$ cat src/rtl/ifetch_queue.sv
// Purpose : instruction fetch engine plus small in-order instruction queue with redirect flush.
// Latency : o_mem_req at cycle T, i_mem_rvalid at T+1 -> o_instr_valid at T+2 (empty queue).
// Backpressure: i_instr_ready=0 lets the queue fill; no new read is issued while it is full.
//
// Ports:
//   i_clk, i_rst_n              clock (rising edge), async active-low reset
//   i_redirect, i_redirect_pc   branch/jump redirect strobe and target
//   o_mem_req, o_mem_addr       single-cycle read request to instruction memory
//   i_mem_rvalid, i_mem_rdata   read response (one outstanding read at most)
//   o_instr_valid, o_instr,     queue head: valid flag, instruction word and its address
//   o_instr_pc, i_instr_ready   consumer accepts the head when valid & ready
module ifetch_queue #(
  parameter int                    ADDR_WIDTH = 14,
  parameter int                    DATA_WIDTH = 16,
  parameter int                    DEPTH      = 4,
  parameter logic [ADDR_WIDTH-1:0] RESET_PC   = 14'h2000
) (
  input  logic                  i_clk,
  input  logic                  i_rst_n,
  input  logic                  i_redirect,
  input  logic [ADDR_WIDTH-1:0] i_redirect_pc,
  output logic                  o_mem_req,
  output logic [ADDR_WIDTH-1:0] o_mem_addr,
  input  logic                  i_mem_rvalid,
  input  logic [DATA_WIDTH-1:0] i_mem_rdata,
  output logic                  o_instr_valid,
  output logic [DATA_WIDTH-1:0] o_instr,
  output logic [ADDR_WIDTH-1:0] o_instr_pc,
  input  logic                  i_instr_ready
);

  localparam int PW = $clog2(DEPTH);
  localparam int CW = PW + 1;
  localparam logic [CW-1:0] DEPTH_C = CW'(DEPTH);

  typedef enum logic [1:0] {
    FETCH = 2'd0,
    WAIT  = 2'd1,
    KILL  = 2'd2
  } state_t;

  state_t                r_state;
  state_t                w_state_nxt;
  logic [ADDR_WIDTH-1:0] r_fetch_pc;
  logic [CW-1:0]         r_count;
  logic [PW-1:0]         r_wr_ptr;
  logic [PW-1:0]         r_rd_ptr;
  logic [DATA_WIDTH-1:0] r_q_dat [DEPTH];
  logic [ADDR_WIDTH-1:0] r_q_pc  [DEPTH];

  logic w_mem_req;
  logic w_push;
  logic w_pop;

  // A redirect suppresses the request, the push and the pop in the same cycle.
  assign w_mem_req = (r_state == FETCH) && (r_count < DEPTH_C) && !i_redirect;
  assign w_push    = (r_state == WAIT) && i_mem_rvalid && !i_redirect;
  assign w_pop     = (r_count != '0) && i_instr_ready && !i_redirect;

  assign o_mem_req     = w_mem_req;
  assign o_mem_addr    = r_fetch_pc;
  assign o_instr_valid = (r_count != '0);
  assign o_instr       = r_q_dat[r_rd_ptr];
  assign o_instr_pc    = r_q_pc[r_rd_ptr];

  always_comb begin
    w_state_nxt = r_state;
    case (r_state)
      FETCH: begin
        // rvalid is deliberately ignored here: no read of ours is outstanding.
        if (w_mem_req) w_state_nxt = WAIT;
      end
      WAIT: begin
        if (i_mem_rvalid)    w_state_nxt = FETCH;  // data pushed or, on redirect, dropped
        else if (i_redirect) w_state_nxt = KILL;   // stale response still in flight
      end
      KILL: begin
        // The stale response retires the outstanding read even if a new
        // redirect lands on the same cycle; otherwise we would wait forever.
        if (i_mem_rvalid) w_state_nxt = FETCH;
      end
      default: w_state_nxt = FETCH;
    endcase
  end

  always_ff @(posedge i_clk or negedge i_rst_n) begin
    if (!i_rst_n) begin
      r_state    <= FETCH;
      r_fetch_pc <= RESET_PC;
      r_count    <= '0;
      r_wr_ptr   <= '0;
      r_rd_ptr   <= '0;
    end else begin
      r_state <= w_state_nxt;
      if (i_redirect) begin
        r_fetch_pc <= i_redirect_pc;
        r_count    <= '0;
        r_wr_ptr   <= '0;
        r_rd_ptr   <= '0;
      end else begin
        if (w_push) begin
          r_fetch_pc <= r_fetch_pc + ADDR_WIDTH'(1);  // wraps naturally at 2^ADDR_WIDTH
          r_wr_ptr   <= r_wr_ptr + PW'(1);
        end
        if (w_pop) r_rd_ptr <= r_rd_ptr + PW'(1);
        case ({w_push, w_pop})
          2'b10:   r_count <= r_count + CW'(1);
          2'b01:   r_count <= r_count - CW'(1);
          default: r_count <= r_count;
        endcase
      end
    end
  end

  // Queue storage needs no reset: contents are qualified by r_count.
  always_ff @(posedge i_clk) begin
    if (w_push) begin
      r_q_dat[r_wr_ptr] <= i_mem_rdata;
      r_q_pc[r_wr_ptr]  <= r_fetch_pc;
    end
  end

endmodule
$ cat config.mk
export PLATFORM = ihp-sg13g2
export DESIGN_NAME = ifetch_queue
export DESIGN_NICKNAME = d
export VERILOG_FILES = /design/src/rtl/ifetch_queue.sv
export SDC_FILE = /design/constraint.sdc
export NUM_CORES = 1
export LEC_CHECK = 0
export BUFFER_PORTS_ARGS = -buffer_cell sg13g2_buf_4
export CAP_MARGIN = 20
export CORE_MARGIN = 24
export CORE_UTILIZATION = 40
export DETAILED_ROUTE_END_ITERATION = 8
export PLACE_DENSITY_LB_ADDON = 0.25
export SLEW_MARGIN = 15
export SYNTH_ARGS = -nofsm -noshare
export SYNTH_HDL_FRONTEND = slang
export SYNTH_SLANG_ARGS = --single-unit
$ cat constraint.sdc
create_clock -name i_clk -period 1.8 [get_ports i_clk]
set_input_delay 0.09 -clock i_clk [delete_from_list [all_inputs] [get_ports i_clk]]
set_output_delay 0.09 -clock i_clk [all_outputs]
set_load 0.1 [all_outputs]
## After elaboration in Yosys (flattened, before gate mapping)

Memory sizes are Yosys's and may differ from the RTL's.
Cells that the tools add are included.

- Memories: 2
- Word-level logic and storage cells: 48
- Register bits after elaboration: 23
- Output and inout port bits: 46
- Bits in writable memories: 120

Memories:

| name | words | bits a word | rd ports | clocked after Yosys merged registers in | write ports | line | source |
|---|---|---|---|---|---|---|---|
| r_q_dat | 4 | 16 | 1 | 0 | 1 | 48 | `logic [DATA_WIDTH-1:0] r_q_dat [DEPTH];` |
| r_q_pc | 4 | 14 | 1 | 0 | 1 | 49 | `logic [ADDR_WIDTH-1:0] r_q_pc [DEPTH];` |

- Reductions and logical operators: 13
- Multiplexer cells: 15
- Equal/unequal tests: 7
- $lt $le $gt $ge: 1
- Add/sub/neg operators: 5

Operator list:

| operator | number |
|---|---|
| 14-bit two-way mux | 2 |
| 2-bit two-way mux | 8 |
| 14-bit by 1-bit adder with 14-bit output, second input constant | 1 |
| 1-bit logical AND | 6 |
| 2-bit one-hot mux with 3 select lines | 1 |
| 3-bit one-hot mux with 2 select lines | 1 |
| 3-bit nonzero test | 2 |
| 2-bit by 1-bit adder with 2-bit output, second input constant | 2 |
| 2-bit by 1-bit equality test with 1-bit output, second input constant | 2 |
| 2-bit equality test, second input constant | 2 |
| 2-bit != test, second input constant | 2 |
| 2-bit nonzero test | 2 |
| 3-bit by 1-bit adder with 3-bit output, second input constant | 1 |
| 3-bit less-than comparator, second input constant | 1 |
| 3-bit two-way mux | 1 |
| 3-bit != test, second input constant | 1 |
| 3-bit AND reduction | 1 |
| 3-bit by 1-bit subtractor with 3-bit output, second input constant | 1 |
| 2-bit zero test | 1 |
| 1-bit two-way mux | 2 |
| 1-bit zero test | 1 |

## Depth between registers and ports, before layout

Gate-level depths: netlist of run 1.

- Word-level depth: 6
- Gate-level depth with buffers: 7
- Gate-level depth less buffers: 4

## Worst setup path after synthesis of run 1

OpenSTA, ideal clock, no wires.

- Path type: input-to-output
- Start: in i_redirect
- End: out o_mem_req
- Slack: -0.043 ns
- Required time: 1.710 ns
- Stages on the path: 4
- Path buffers: 3
- Arrival: 1.753 ns
- Cell sequence: buf_4 > buf_1 > buf_1 > nor4_1

- Longest elaborated chain between the ends: 2

RTL lines:

| what | line | source |
|---|---|---|
| from (decl) | 20 | `input logic i_redirect,` |
| 1-bit zero test | 56 | `assign w_mem_req = (r_state == FETCH) && (r_count < DEPTH_C) && !i_redirect;` |
| 1-bit logical AND | 56 |  |
| to (decl) | 22 | `output logic o_mem_req,` |

Every way passes these cells.

## Final worst setup path of run 1

- Start: reg r_rd_ptr[0]
- End: out o_instr_pc[5]

- Longest elaborated chain between the ends: 1

RTL lines:

| what | line | source |
|---|---|---|
| from (decl) | 47 | `logic [PW-1:0] r_rd_ptr;` |
| from (signal assigned) | 105 | `if (w_pop) r_rd_ptr <= r_rd_ptr + PW'(1);` |
| memory 4 x 14 bit | - |  |
| to (decl) | 28 | `output logic [ADDR_WIDTH-1:0] o_instr_pc,` |

Every way passes these cells.

==> summary.txt, run 1 <==
Power and ir drop
  – Switching share of power: 0.272
  – Power density of the placed cells: 763 nW/µm²
  – Cell internal power dissipation: around 0.0090 W
  – Clk pwr share: 0.307
  – Share of total power in combinational logic: 0.270
  – Power share of the sequential group: 0.424
  – Net switching power: 0.00336 W
  – Peak ir drop on the vdd network: 5890 µV
  – Standby leakage power: roughly 1000 nW

Route
  – Final ANT Viol Nets: 0
  – DRC viols: 0
  – Detailed-route wire length per cell: 29.3 µm
  – Routed wire length on Metal4: 203 µm
  – Metal2 Routed Length: ~12,000 µm
  – Via count: 4,292
  – Count of TritonRoute iterations in the first routing pass: 4
  – Detailed-routed wire length on Metal3: ~10,000 µm
  – Overall routed net length: 22,500 µm
  – Iteration-0 DRC count of the detailed router: 174
  – Vias per inst: 5.59

Placement
  – Hpwl dp: approximately 17,000 µm
  – Quantity of I/O buffers inserted on ports: 80
  – Cell count after placement: 671
  – Routability congestion estimate: 0.521

Timing
  – FMAX: 655 MHz
  – Final count of hold timing violations: 0
  – Max-slew violations: 0
  – Time the final worst path needs with I/O delays and setup: between 1.5 and 2 ns
  – Number of max-fanout violations in the final report: 1
  – Worst-margin pin slew: between 0.5 and 0.6 ns
  – Setup TNS: 0 ns
  – Setup violations, final: 0
  – Post-route clock period utilization: 0.849
  – Largest clock skew in the final design: ~0.009 ns
  – Worst slew slack as a fraction of its limit: 0.788
  – RSZ-0062 raised after global routing: no

Critical path
  – Peak per-stage delay on the critical path: 0.33 ns
  – Logic depth of the worst register-to-register path: 4
  – Critical path's slowest cell: sg13g2_mux4_1
  – Biggest fanout along the worst timing path: 8
  – Required time at the endpoint of the critical path: around 1.7 ns
  – R2R setup slack: 0.38 ns
  – Arrival time of the worst setup path: 1.44 ns
  – Setup crit end kind: output port
  – Kind of start point of the critical path: register
  – Critical path start-end classification: reg2out
  – CP cell instances: buf_2 > mux4_1 > buf_4

Synth
  – Top flip-flop cell by instance count after synthesis: sg13g2_dfrbpq_1
  – Top post-synthesis cells by area: sg13g2_dfrbpq_1 (57%), sg13g2_mux2_1 (18%), sg13g2_mux4_1 (9.4%)
  – Synth Register Bits: about 140
  – Mapped Avg Cell Area: 25.8 µm²
  – Area share of the largest cell type after synthesis: 0.575
  – Distinct cell type count after synthesis: 30
  – Gate Count Post-Synth: 472
  – Biggest area consumer among synthesized cells: sg13g2_dfrbpq_1
  – Warning count from the yosys run: 1
  – Post-synthesis instance area: approximately 12,000 µm²
  – Sequential cell area fraction in the yosys report: 0.575

Clocking
  – Clock latency on the worst-skew pair: 0.38 ns
  – Maximum clock insertion buffer count: 3
  – Num Clock Sinks: ~140
  – CTS tree: built
  – Register clock-pin slew on the reported worst setup and hold paths: 0.03 ns
  – CTS buffer count: around 50
  – CTS H-tree depth: 5
  – Library cell used as clock root buffer: sg13g2_buf_8
  – Cells resized by post-CTS repair: 0

GRT
  – First-pass GRT wire length: 34,700 µm
  – Maximum number of pins on one net before global-route repair: 17
  – Number of global-route vias before repair: 4,849
  – Global router's overall resource usage: 0.0629
  – Number of antenna violations at the first check in global routing: 0
  – Global route total overflow: 0

Status
  – Violated checks: max-fanout violations
  – Status: finished with violations

Floorplan
  – Die area: just under 50,000 µm²
  – Core area: roughly 30,000 µm²
  – Core Rows: 45
  – IO Count: between 80 and 90
  – Starting Density: 0.411
  – Die outline height: 223 µm
  – TAP cells: 0
  – Die W: 223 µm

Job
  – Number of max-capacitance violations reported: 0

Min path
  – Hold depth: 3
  – Type of the tightest min-delay check: in2reg

Cells and area
  – Final Net Count: 790
  – Final std cells w/o fill: 768
  – Fraction of final layout cells sized beyond drive strength 1: 0.198
  – Signed area change from the synthesized netlist to the final layout: 33.0%
  – Antenna diode count: 0
  – Post-route core utilization: 0.547
cell usage in the layout, fill, tap and decap left out, types with 16 or more instances in the layout:
| master | instances |
|---|---|
| sg13g2_mux4_1 | 30 |
| sg13g2_dfrbpq_1 | 143 |
| sg13g2_buf_4 | 81 |
| sg13g2_tiehi | 120 |
| sg13g2_dlygate4sd3_1 | 33 |
| sg13g2_o21ai_1 | 18 |
| sg13g2_buf_16 | 16 |
| sg13g2_nand2_1 | 24 |
| sg13g2_buf_8 | 37 |
| sg13g2_mux2_1 | 119 |
| sg13g2_inv_1 | 20 |
| sg13g2_buf_1 | 31 |
area by class of cell:
class / count / area, µm²
clock buffer: 49 / 1500
clock inverter: 15 / 81.6
fill: 1477 / 13400
inverter: 5 / 27.2
multi-input combinational: 275 / 4580
sequential: 143 / 7010
tie: 120 / 871
timing repair buffer: 161 / 2140
cell usage after synthesis (9+ instances only):
cell / count
sg13g2_mux4_1: 30
sg13g2_buf_2: 13
sg13g2_nor2_1: 13
sg13g2_o21ai_1: 18
sg13g2_nand2_1: 24
sg13g2_buf_4: 9
sg13g2_xnor2_1: 9
sg13g2_dfrbpq_1: 143
sg13g2_buf_1: 17
sg13g2_buf_8: 9
sg13g2_mux2_1: 119
flip-flops by register name, summed over array words and instances, names as in the netlist:
| register | flops |
|---|---|
| o_mem_addr | 14 |
| r_count | 3 |
| r_state | 2 |
| r_rd_ptr | 2 |
| r_wr_ptr | 2 |
| r_q_dat | 64 |
| r_q_pc | 56 |
cells by family after synthesis:
kind of cell,count (synthesis),share of synthesized area
simple gates,86,0.0664
flops,143,0.575
buf+inv,53,0.0501
mux,149,0.271
xor+xnor,16,0.0190
other cells,1,0.000595
compound gates,24,0.0185
worst max-delay path: cells and delay by family (launching register included):
family                 cells  cell delay, ns
buffers and inverters      2            0.44
flip-flops                 1            0.29
multiplexers               1            0.33
repair_timing:
item | CTS | global route
hold buffers | 33 | 0
endpoints found under the hold margin | 87 | 0
setup buffers | 0 | 0
stage by stage:
stage / total power, W / area, µm² / hold WS, ns / worst slack, ns
after floorplan: 0.00778 / 13100 / 0.187 / 0.352
after global placement: 0.00857 / 14100 / 0.254 / 0.441
after detailed placement: 0.00860 / 14100 / 0.257 / 0.403
after CTS: 0.0125 / 16200 / 0.0254 / 0.199
after global routing: 0.0128 / 16200 / 0.0334 / 0.148
final: 0.0124 / 16200 / 0.0491 / 0.272
power by group through the flow:
| stage | sequential (W) | combinational [W] | clock (W) |
|---|---|---|---|
| floorplan | 0.00525 | 0.00253 | 0 |
| global placement | 0.00526 | 0.00331 | 0 |
| detailed placement | 0.00528 | 0.00332 | 0 |
| CTS | 0.00524 | 0.00338 | 0.00385 |
| global route | 0.00529 | 0.00350 | 0.00401 |
| finish | 0.00524 | 0.00333 | 0.00379 |
path summary, 6_finish.rpt:
| path | start | to |
|---|---|---|
| worst max-delay path | r_rd_ptr[0] | o_instr_pc[5] |
| worst min-delay path | i_mem_rvalid | r_state[1] |
| worst max register to register | r_state[0] | r_q_dat[1][9] |
| worst min register to register | r_q_pc[1][5] | r_q_pc[1][5] |
| max in group asynchronous | i_rst_n | o_mem_addr[6] |
| min in group asynchronous | i_rst_n | r_count[0] |
routing by layer:
metal / global-route usage / share of wire / up-vias
Metal2: 0.153 / 0.53 / 1943
Metal1: - / - / 2309
Metal3: 0.103 / 0.46 / 40
Metal5: 0 / 0 / -
Metal4: 0 / 0.0090 / 0
No activity file was read; power rests on OpenSTA's default activity.
==> run 2, diff against run 1 <==
clock period = 1.4 ns   (was 1.8 ns; I/O delays follow)
==> run 2 against run 1 <==
Net effect:
- the run still ends with max-fanout violations unresolved
- clock power increased by 29%
- design area rose by 0.43%
- global-route usage is 0.12 points lower
- combinational power up 30%
- core utilization up 0.23 points
==> summary.txt, run 2 (synthesis gave the netlist of run 1 again) <==
Critical path
  – Peak per-stage delay on the critical path: 0.27 ns (-0.06 ns)
  – Most common cell on crit path: sg13g2_buf_4
  – Crit Reg-Reg Endpoint: o_mem_addr[6]
  – R2R setup slack: 0.13 ns (-0.25 ns)
  – Launch instance of the worst register-to-register path: r_state[0]
  – Kind of start point of the critical path: register
  – Required time at the endpoint of the critical path: 1.33 ns (-0.38 ns)
  – Dominant delay contributor by cell family on the critical path: buffers and inverters
  – Critical path's slowest cell: sg13g2_mux4_1
  – Logic depth of the worst register-to-register path: 6 (+2)
  – Critical path start-end classification: reg2out
  – CP cell instances: buf_8 > buf_4 > mux4_1 > buf_4
  – Arrival time of the worst setup path: 1.27 ns (-0.17 ns)
  – Number of buffers and inverters on the critical path: 3 (+1)
  – Biggest fanout along the worst timing path: 8 (unchanged)
  – Setup crit end kind: output port
  – Start point of the critical path: r_rd_ptr[0]

Route
  – Iteration-0 DRC count of the detailed router: 157 (-9.8%)
  – Count of TritonRoute iterations in the first routing pass: 4 (unchanged)
  – Metal2 Routed Length: 12,100 µm (+1.1%)
  – DRC viols: 0 (unchanged)
  – Via count: 4,323 (+0.72%)
  – Detailed-routed wire length on Metal3: 10,000 µm (-2.8%)
  – Vias per inst: 5.59 (about the same)
  – Routed wire length on Metal4: 234 µm (+15%)
  – Detailed-route wire length per cell: 28.9 µm (-1.3%)
  – Overall routed net length: 22,400 µm (-0.56%)
  – Final ANT Viol Nets: 0 (unchanged)

Clocking
  – Num Clock Sinks: 143 (unchanged)
  – Clock latency on the worst-skew pair: 0.37 ns (about the same)
  – Number of buffers inserted by post-CTS setup repair: 0 (unchanged)
  – CTS buffer count: 49 (unchanged)
  – Library cell used as clock root buffer: sg13g2_buf_8
  – CTS H-tree depth: 5 (unchanged)
  – CTS tree: built
  – Register clock-pin slew on the reported worst setup and hold paths: 0.03 ns (about the same)
  – Maximum clock insertion buffer count: 3 (unchanged)

Placement
  – Hpwl dp: 16,400 µm (-1.5%)
  – Worst setup slack before clock tree synthesis: 0.148 ns (-0.255 ns)
  – Routability congestion estimate: 0.519 (-0.31%)
  – Quantity of I/O buffers inserted on ports: 80 (unchanged)
  – Area after DPL: 14,100 µm² (+0.28%)

Min path
  – Worst min-delay path startpoint: i_mem_rvalid
  – Hold depth: 3 (unchanged)
  – Type of the tightest min-delay check: in2reg
  – Worst Hold End: r_state[1]

Timing
  – FMAX: 745 MHz
  – Post-route setup slack: 0.0573 ns (-0.215 ns)
  – Setup violations, final: 0 (unchanged)
  – Setup TNS: 0 ns (unchanged)
  – RSZ-0062 raised after global routing: yes
  – Worst slew slack as a fraction of its limit: 0.898 (+0.110)
  – Post-route clock period utilization: 0.959
  – Max-slew violations: 0 (unchanged)
  – Largest clock skew in the final design: 0.00633 ns (-0.00260 ns)
  – Time the final worst path needs with I/O delays and setup: 1.34 ns
  – Final count of hold timing violations: 0 (unchanged)
  – Worst-margin pin slew: 0.256 ns (-0.275 ns)
  – Number of max-fanout violations in the final report: 1 (unchanged)

GRT
  – Global router's overall resource usage: 0.0618 (-0.00117)
  – Maximum number of pins on one net before global-route repair: 17 (unchanged)
  – Number of antenna violations at the first check in global routing: 0 (unchanged)
  – Global route total overflow: 0 (unchanged)
  – First-pass GRT wire length: 34,400 µm (-0.95%)
  – Number of global-route vias before repair: 4,794 (-1.1%)

Cells and area
  – Antenna diode count: 0 (unchanged)
  – Filler cells: 1,506 (+2.0%)
  – Final std cell area, no fill: 16,300 µm² (+0.43%)
  – Largest register FFs: 64 (unchanged)
  – Sequential cell area: 7010 µm² (+0.10%)
  – Final Net Count: 796 (+0.76%)
  – Multi-input gate area in the final layout: 4580 µm² (unchanged)
  – Most frequent cells in the layout: sg13g2_dfrbpq_1 (139), sg13g2_tiehi (120), sg13g2_mux2_1 (119), sg13g2_buf_4 (85), sg13g2_buf_8 (36)
  – Commonest non-fill, non-tap cell in the layout: sg13g2_dfrbpq_1
  – Signed area change from the synthesized netlist to the final layout: 33.5%
  – Fraction of final layout cells sized beyond drive strength 1: 0.209 (+0.0114)
  – Largest Register: r_q_dat

Status
  – Status: finished with violations
  – Violated checks: max-fanout violations

Power and ir drop
  – Total design power: 0.0160 W (+29%)
  – Power density of the placed cells: 980 nW/µm² (+29%)
  – Peak ir drop on the vdd network: 9200 µV (+56%)
  – Standby leakage power: 970 nW (-1.2%)

Floorplan
  – Die outline height: 223 µm (unchanged)
  – Core Rows: 45 (unchanged)
  – IO Count: 81 (unchanged)
  – Die area: 49,500 µm² (unchanged)
  – Core area: 29,600 µm² (unchanged)
  – TAP cells: 0 (unchanged)
  – Starting Density: 0.411 (unchanged)
  – Die W: 223 µm (unchanged)

Job
  – Number of max-capacitance violations reported: 0 (unchanged)
## run 2: changes by cell type in the layout (fill, tap and decap cells not counted)
cell / before / now
sg13g2_dfrbpq_1: 143 / 139
sg13g2_buf_4: 81 / 85
sg13g2_buf_8: 37 / 36
sg13g2_buf_2: 12 / 15
sg13g2_dfrbpq_2: 0 / 4
## run 2: tightest hold or removal path, stage by stage
cell,delay [ns]
sg13g2_buf_4,0.07
sg13g2_buf_1,0.15
sg13g2_nor2_1,0.07
## run 2: layout make-up
| type | instances | share of cell area |
|---|---|---|
| Clock buffer | 49 | 0.0924 |
| Clock inverter | 15 | 0.00502 |
| Inverter | 5 | 0.00167 |
| Multi-Input combinational cell | 275 | 0.281 |
| Sequential cell | 143 | 0.431 |
| Tie cell | 120 | 0.0535 |
| Timing Repair Buffer | 167 | 0.135 |
## run 2: power by group
group / internal, W / switching, W
clock: 0.00342 / 0.00148
sequential: 0.00645 / 0.000289
combinational: 0.00175 / 0.00256
## run 2: per-layer routing
metal / global-route usage / share of wire / vias up
Metal1: - / - / 2314
Metal2: 0.153 / 0.54 / 1969
Metal4: 0.000449 / 0.010 / 0
Metal5: 0 / 0 / -
Metal3: 0.0997 / 0.45 / 40
## run 2: per-stage QoR
stage	instances	hold slack, ns	util
CTS	774	0.0213	0.549
global route	774	0.0455	0.549
finish	774	0.0308	0.549
floorplan	591	0.167	-
detailed placement	677	0.222	0.477
global placement	677	0.219	0.477
## run 2: timing repair
action | CTS | global route
setup endpoints to repair | 23 | 14
resized for setup | 5 | 3
gates cloned | 0 | 0
endpoints found under the hold margin | 84 | 0
hold buffers | 33 | 0
## run 2: worst max-delay path by stage
| stage | endpoint | slack (ns) | cells after the start |
|---|---|---|---|
| global placement | o_mem_addr[7] | 0.20 | 6 |
| global route | o_instr[5] | -0.02 | 3 |
| floorplan | o_mem_addr[11] | 0.03 | 5 |
| detailed placement | r_q_dat[1][7] | 0.15 | 5 |
| finish | o_instr[5] | 0.06 | 4 |
| CTS | o_instr[5] | 0.01 | 4 |
==> run 3, diff against run 2 <==
BUFFER_PORTS_ARGS = unset   (was -buffer_cell sg13g2_buf_4)
DONT_BUFFER_PORTS = 1   (was unset)
RECOVER_POWER = 100   (was unset)
==> run 3 against run 2 <==
Net effect:
- the flow still finishes with violations (max-fanout violations)
- non-clock buffer count decreased by 26
- sequential cell count unchanged
- die area did not move
- power barely moved
- clock-buffer cell count unchanged
- clock power about the same
- sequential share of layout area rose by 1.3 points
- setup slack improved by 0.051 ns
- core utilization fell by 1.6 points
- sequential power is essentially flat
- via count decreased by 1.7%
==> summary.txt, run 3 (synthesis gave the netlist of run 1 again) <==
Placement
  – Area after DPL: 13,600 µm² (-4.0%)
  – Hpwl dp: 16,000 µm (-2.5%)
  – Routability congestion estimate: 0.511 (-1.6%)
  – Quantity of I/O buffers inserted on ports: 0 (-100%)

Clocking
  – CTS H-tree depth: 5 (unchanged)
  – Register clock-pin slew on the reported worst setup and hold paths: 0.03 ns (about the same)
  – CTS buffer count: 49 (unchanged)
  – Clock latency on the worst-skew pair: 0.37 ns (about the same)
  – Maximum clock insertion buffer count: 3 (unchanged)
  – Library cell used as clock root buffer: sg13g2_buf_8
  – CTS tree: built
  – Num Clock Sinks: 143 (unchanged)

Timing
  – Worst slew slack as a fraction of its limit: 0.773 (-0.125)
  – Time the final worst path needs with I/O delays and setup: 1.29 ns (-0.0508 ns)
  – Max-slew violations: 0 (unchanged)
  – Worst-margin pin slew: 0.570 ns (+0.314 ns)
  – Post-route clock period utilization: 0.923 (-0.0363)
  – RSZ-0062 raised after global routing: no
  – Number of max-fanout violations in the final report: 1 (unchanged)
  – Setup TNS: 0 ns (unchanged)
  – FMAX: 774 MHz (+3.9%)
  – Largest clock skew in the final design: 0.00649 ns (+0.000164 ns)
  – Setup violations, final: 0 (unchanged)
  – Final count of hold timing violations: 0 (unchanged)

Cells and area
  – Final std cell area, no fill: 15,800 µm² (-3.0%)
  – Filler cells: 1,535 (+1.9%)
  – Largest Register: r_q_dat
  – Final Net Count: 770 (-3.3%)
  – Largest register FFs: 64 (unchanged)
  – Fraction of final layout cells sized beyond drive strength 1: 0.140 (-0.0689)
  – Antenna diode count: 0 (unchanged)
  – Most frequent cells in the layout: sg13g2_dfrbpq_1 (141), sg13g2_tiehi (120), sg13g2_mux2_1 (119), sg13g2_buf_1 (55), sg13g2_buf_8 (47)
  – Commonest non-fill, non-tap cell in the layout: sg13g2_dfrbpq_1
  – Signed area change from the synthesized netlist to the final layout: 29.5%

GRT
  – Number of global-route vias before repair: 4,718 (-1.6%)
  – Number of antenna violations at the first check in global routing: 0 (unchanged)
  – First-pass GRT wire length: 34,300 µm (-0.27%)
  – Global router's overall resource usage: 0.0618 (unchanged)
  – Global route total overflow: 0 (unchanged)
  – Maximum number of pins on one net before global-route repair: 43 (+26)

Route
  – Iteration-0 DRC count of the detailed router: 197 (+25%)
  – Count of TritonRoute iterations in the first routing pass: 4 (unchanged)
  – DRC viols: 0 (unchanged)
  – Final ANT Viol Nets: 0 (unchanged)
  – Via count: 4,249 (-1.7%)
  – Vias per inst: 5.68 (+1.7%)
  – Detailed-route wire length per cell: 30.1 µm (+4.0%)
  – Overall routed net length: 22,500 µm (+0.54%)

Power and ir drop
  – Peak ir drop on the vdd network: 7520 µV (-18%)
  – Power density of the placed cells: 1010 nW/µm² (+3.1%)
  – Cell internal power dissipation: 0.0116 W (about the same)
  – Standby leakage power: 991 nW (+2.1%)
  – Clk pwr share: 0.306 (about the same)
  – Share of total power in combinational logic: 0.272 (about the same)
  – Switching share of power: 0.272 (about the same)
  – Net switching power: 0.00434 W (about the same)
  – Power share of the sequential group: 0.421 (about the same)

Critical path
  – Kind of start point of the critical path: register
  – R2R setup slack: 0.13 ns (about the same)
  – Launch instance of the worst register-to-register path: r_state[1]
  – Start point of the critical path: r_rd_ptr[0]
  – Biggest fanout along the worst timing path: 8 (unchanged)
  – Logic depth of the worst register-to-register path: 5 (-1)
  – Critical path start-end classification: reg2out
  – Arrival time of the worst setup path: 1.22 ns (-0.05 ns)
  – Setup crit end kind: output port
  – Required time at the endpoint of the critical path: 1.33 ns (about the same)

Floorplan
  – Core area: 29,600 µm² (unchanged)
  – IO Count: 81 (unchanged)
  – Die area: 49,500 µm² (unchanged)
  – TAP cells: 0 (unchanged)
  – Die W: 223 µm (unchanged)
  – Die outline height: 223 µm (unchanged)
  – Starting Density: 0.411 (unchanged)
  – Core Rows: 45 (unchanged)

Min path
  – Worst min-delay path startpoint: i_redirect
  – Type of the tightest min-delay check: in2reg
  – Hold depth: 4 (+1)

Status
  – Violated checks: max-fanout violations
  – Status: finished with violations

Job
  – Number of max-capacitance violations reported: 0 (unchanged)
==> run 3: cell types whose count changed in the layout (fill, tap and decap cells not counted), moves of 3 or more <==
cell / change
sg13g2_buf_1: +24
sg13g2_buf_2: +4
sg13g2_buf_4: -68
sg13g2_buf_8: +11
sg13g2_dlygate4sd3_1: +3
==> run 3: critical path: stages, from the launching register on <==
cell	delay, ns
sg13g2_dfrbpq_2	0.22
sg13g2_buf_8	0.12
sg13g2_buf_8	0.11
sg13g2_mux4_1	0.27
sg13g2_buf_8	0.13
==> run 3: power groups by stage <==
stage / clock (W) / combinational [W] / sequential (W)
5_1_grt: 0.00514 / 0.00455 / 0.00679
2_1_floorplan: 0 / 0.00325 / 0.00675
6_report: 0.00489 / 0.00434 / 0.00673
4_1_cts: 0.00495 / 0.00443 / 0.00674
3_5_place_dp: 0 / 0.00430 / 0.00678
3_3_place_gp: 0 / 0.00428 / 0.00675
==> run 3: final cells by class <==
cell class	count	area (µm²)	share of cell area
Sequential cell	143	7010	0.444
Multi-Input combinational cell	275	4570	0.289
Inverter	5	27.2	0.00172
Tie cell	120	871	0.0551
Clock buffer	49	1500	0.0952
Clock inverter	15	81.6	0.00517
Timing Repair Buffer	141	1740	0.110
==> run 3: metrics by stage <==
stage | setup WS (ns) | std cells | total power [W] | hold slack (ns) | util
after floorplan | 0.0342 | 591 | 0.0100 | 0.167 | -
after global routing | 0.00913 | 748 | 0.0165 | 0.0476 | 0.533
after detailed placement | 0.148 | 633 | 0.0111 | 0.136 | 0.458
final | 0.108 | 748 | 0.0160 | 0.0465 | 0.533
after global placement | 0.175 | 633 | 0.0110 | 0.134 | 0.458
after CTS | 0.00597 | 733 | 0.0161 | 0.0311 | 0.531
==> run 3: worst paths after layout <==
path / end
worst max-delay path: o_instr_pc[3]
worst min-delay path: r_q_pc[3][11]
worst max register to register: r_q_pc[0][9]
worst min register to register: r_q_pc[1][5]
max in group asynchronous: o_mem_addr[10]
min in group asynchronous: o_mem_addr[7]
==> run 3: layer usage <==
metal   vias up  GRT usage  part of all wire  wire length [µm]
Metal1     2276          -                 -                 -
Metal4        0          0            0.0076               171
Metal2     1945      0.146              0.53             12000
Metal3       28      0.105              0.46             10300
Metal5        -          0                 0                 0
==> run 3: timing repair <==
action                                  4_1_cts  5_1_grt
endpoints found under the setup margin       23       11
gates resized for setup                       4        3
setup buffers                                 0        2
hold buffers                                 36        0
cloned                                        0        0
hold endpoints to repair                    110        0
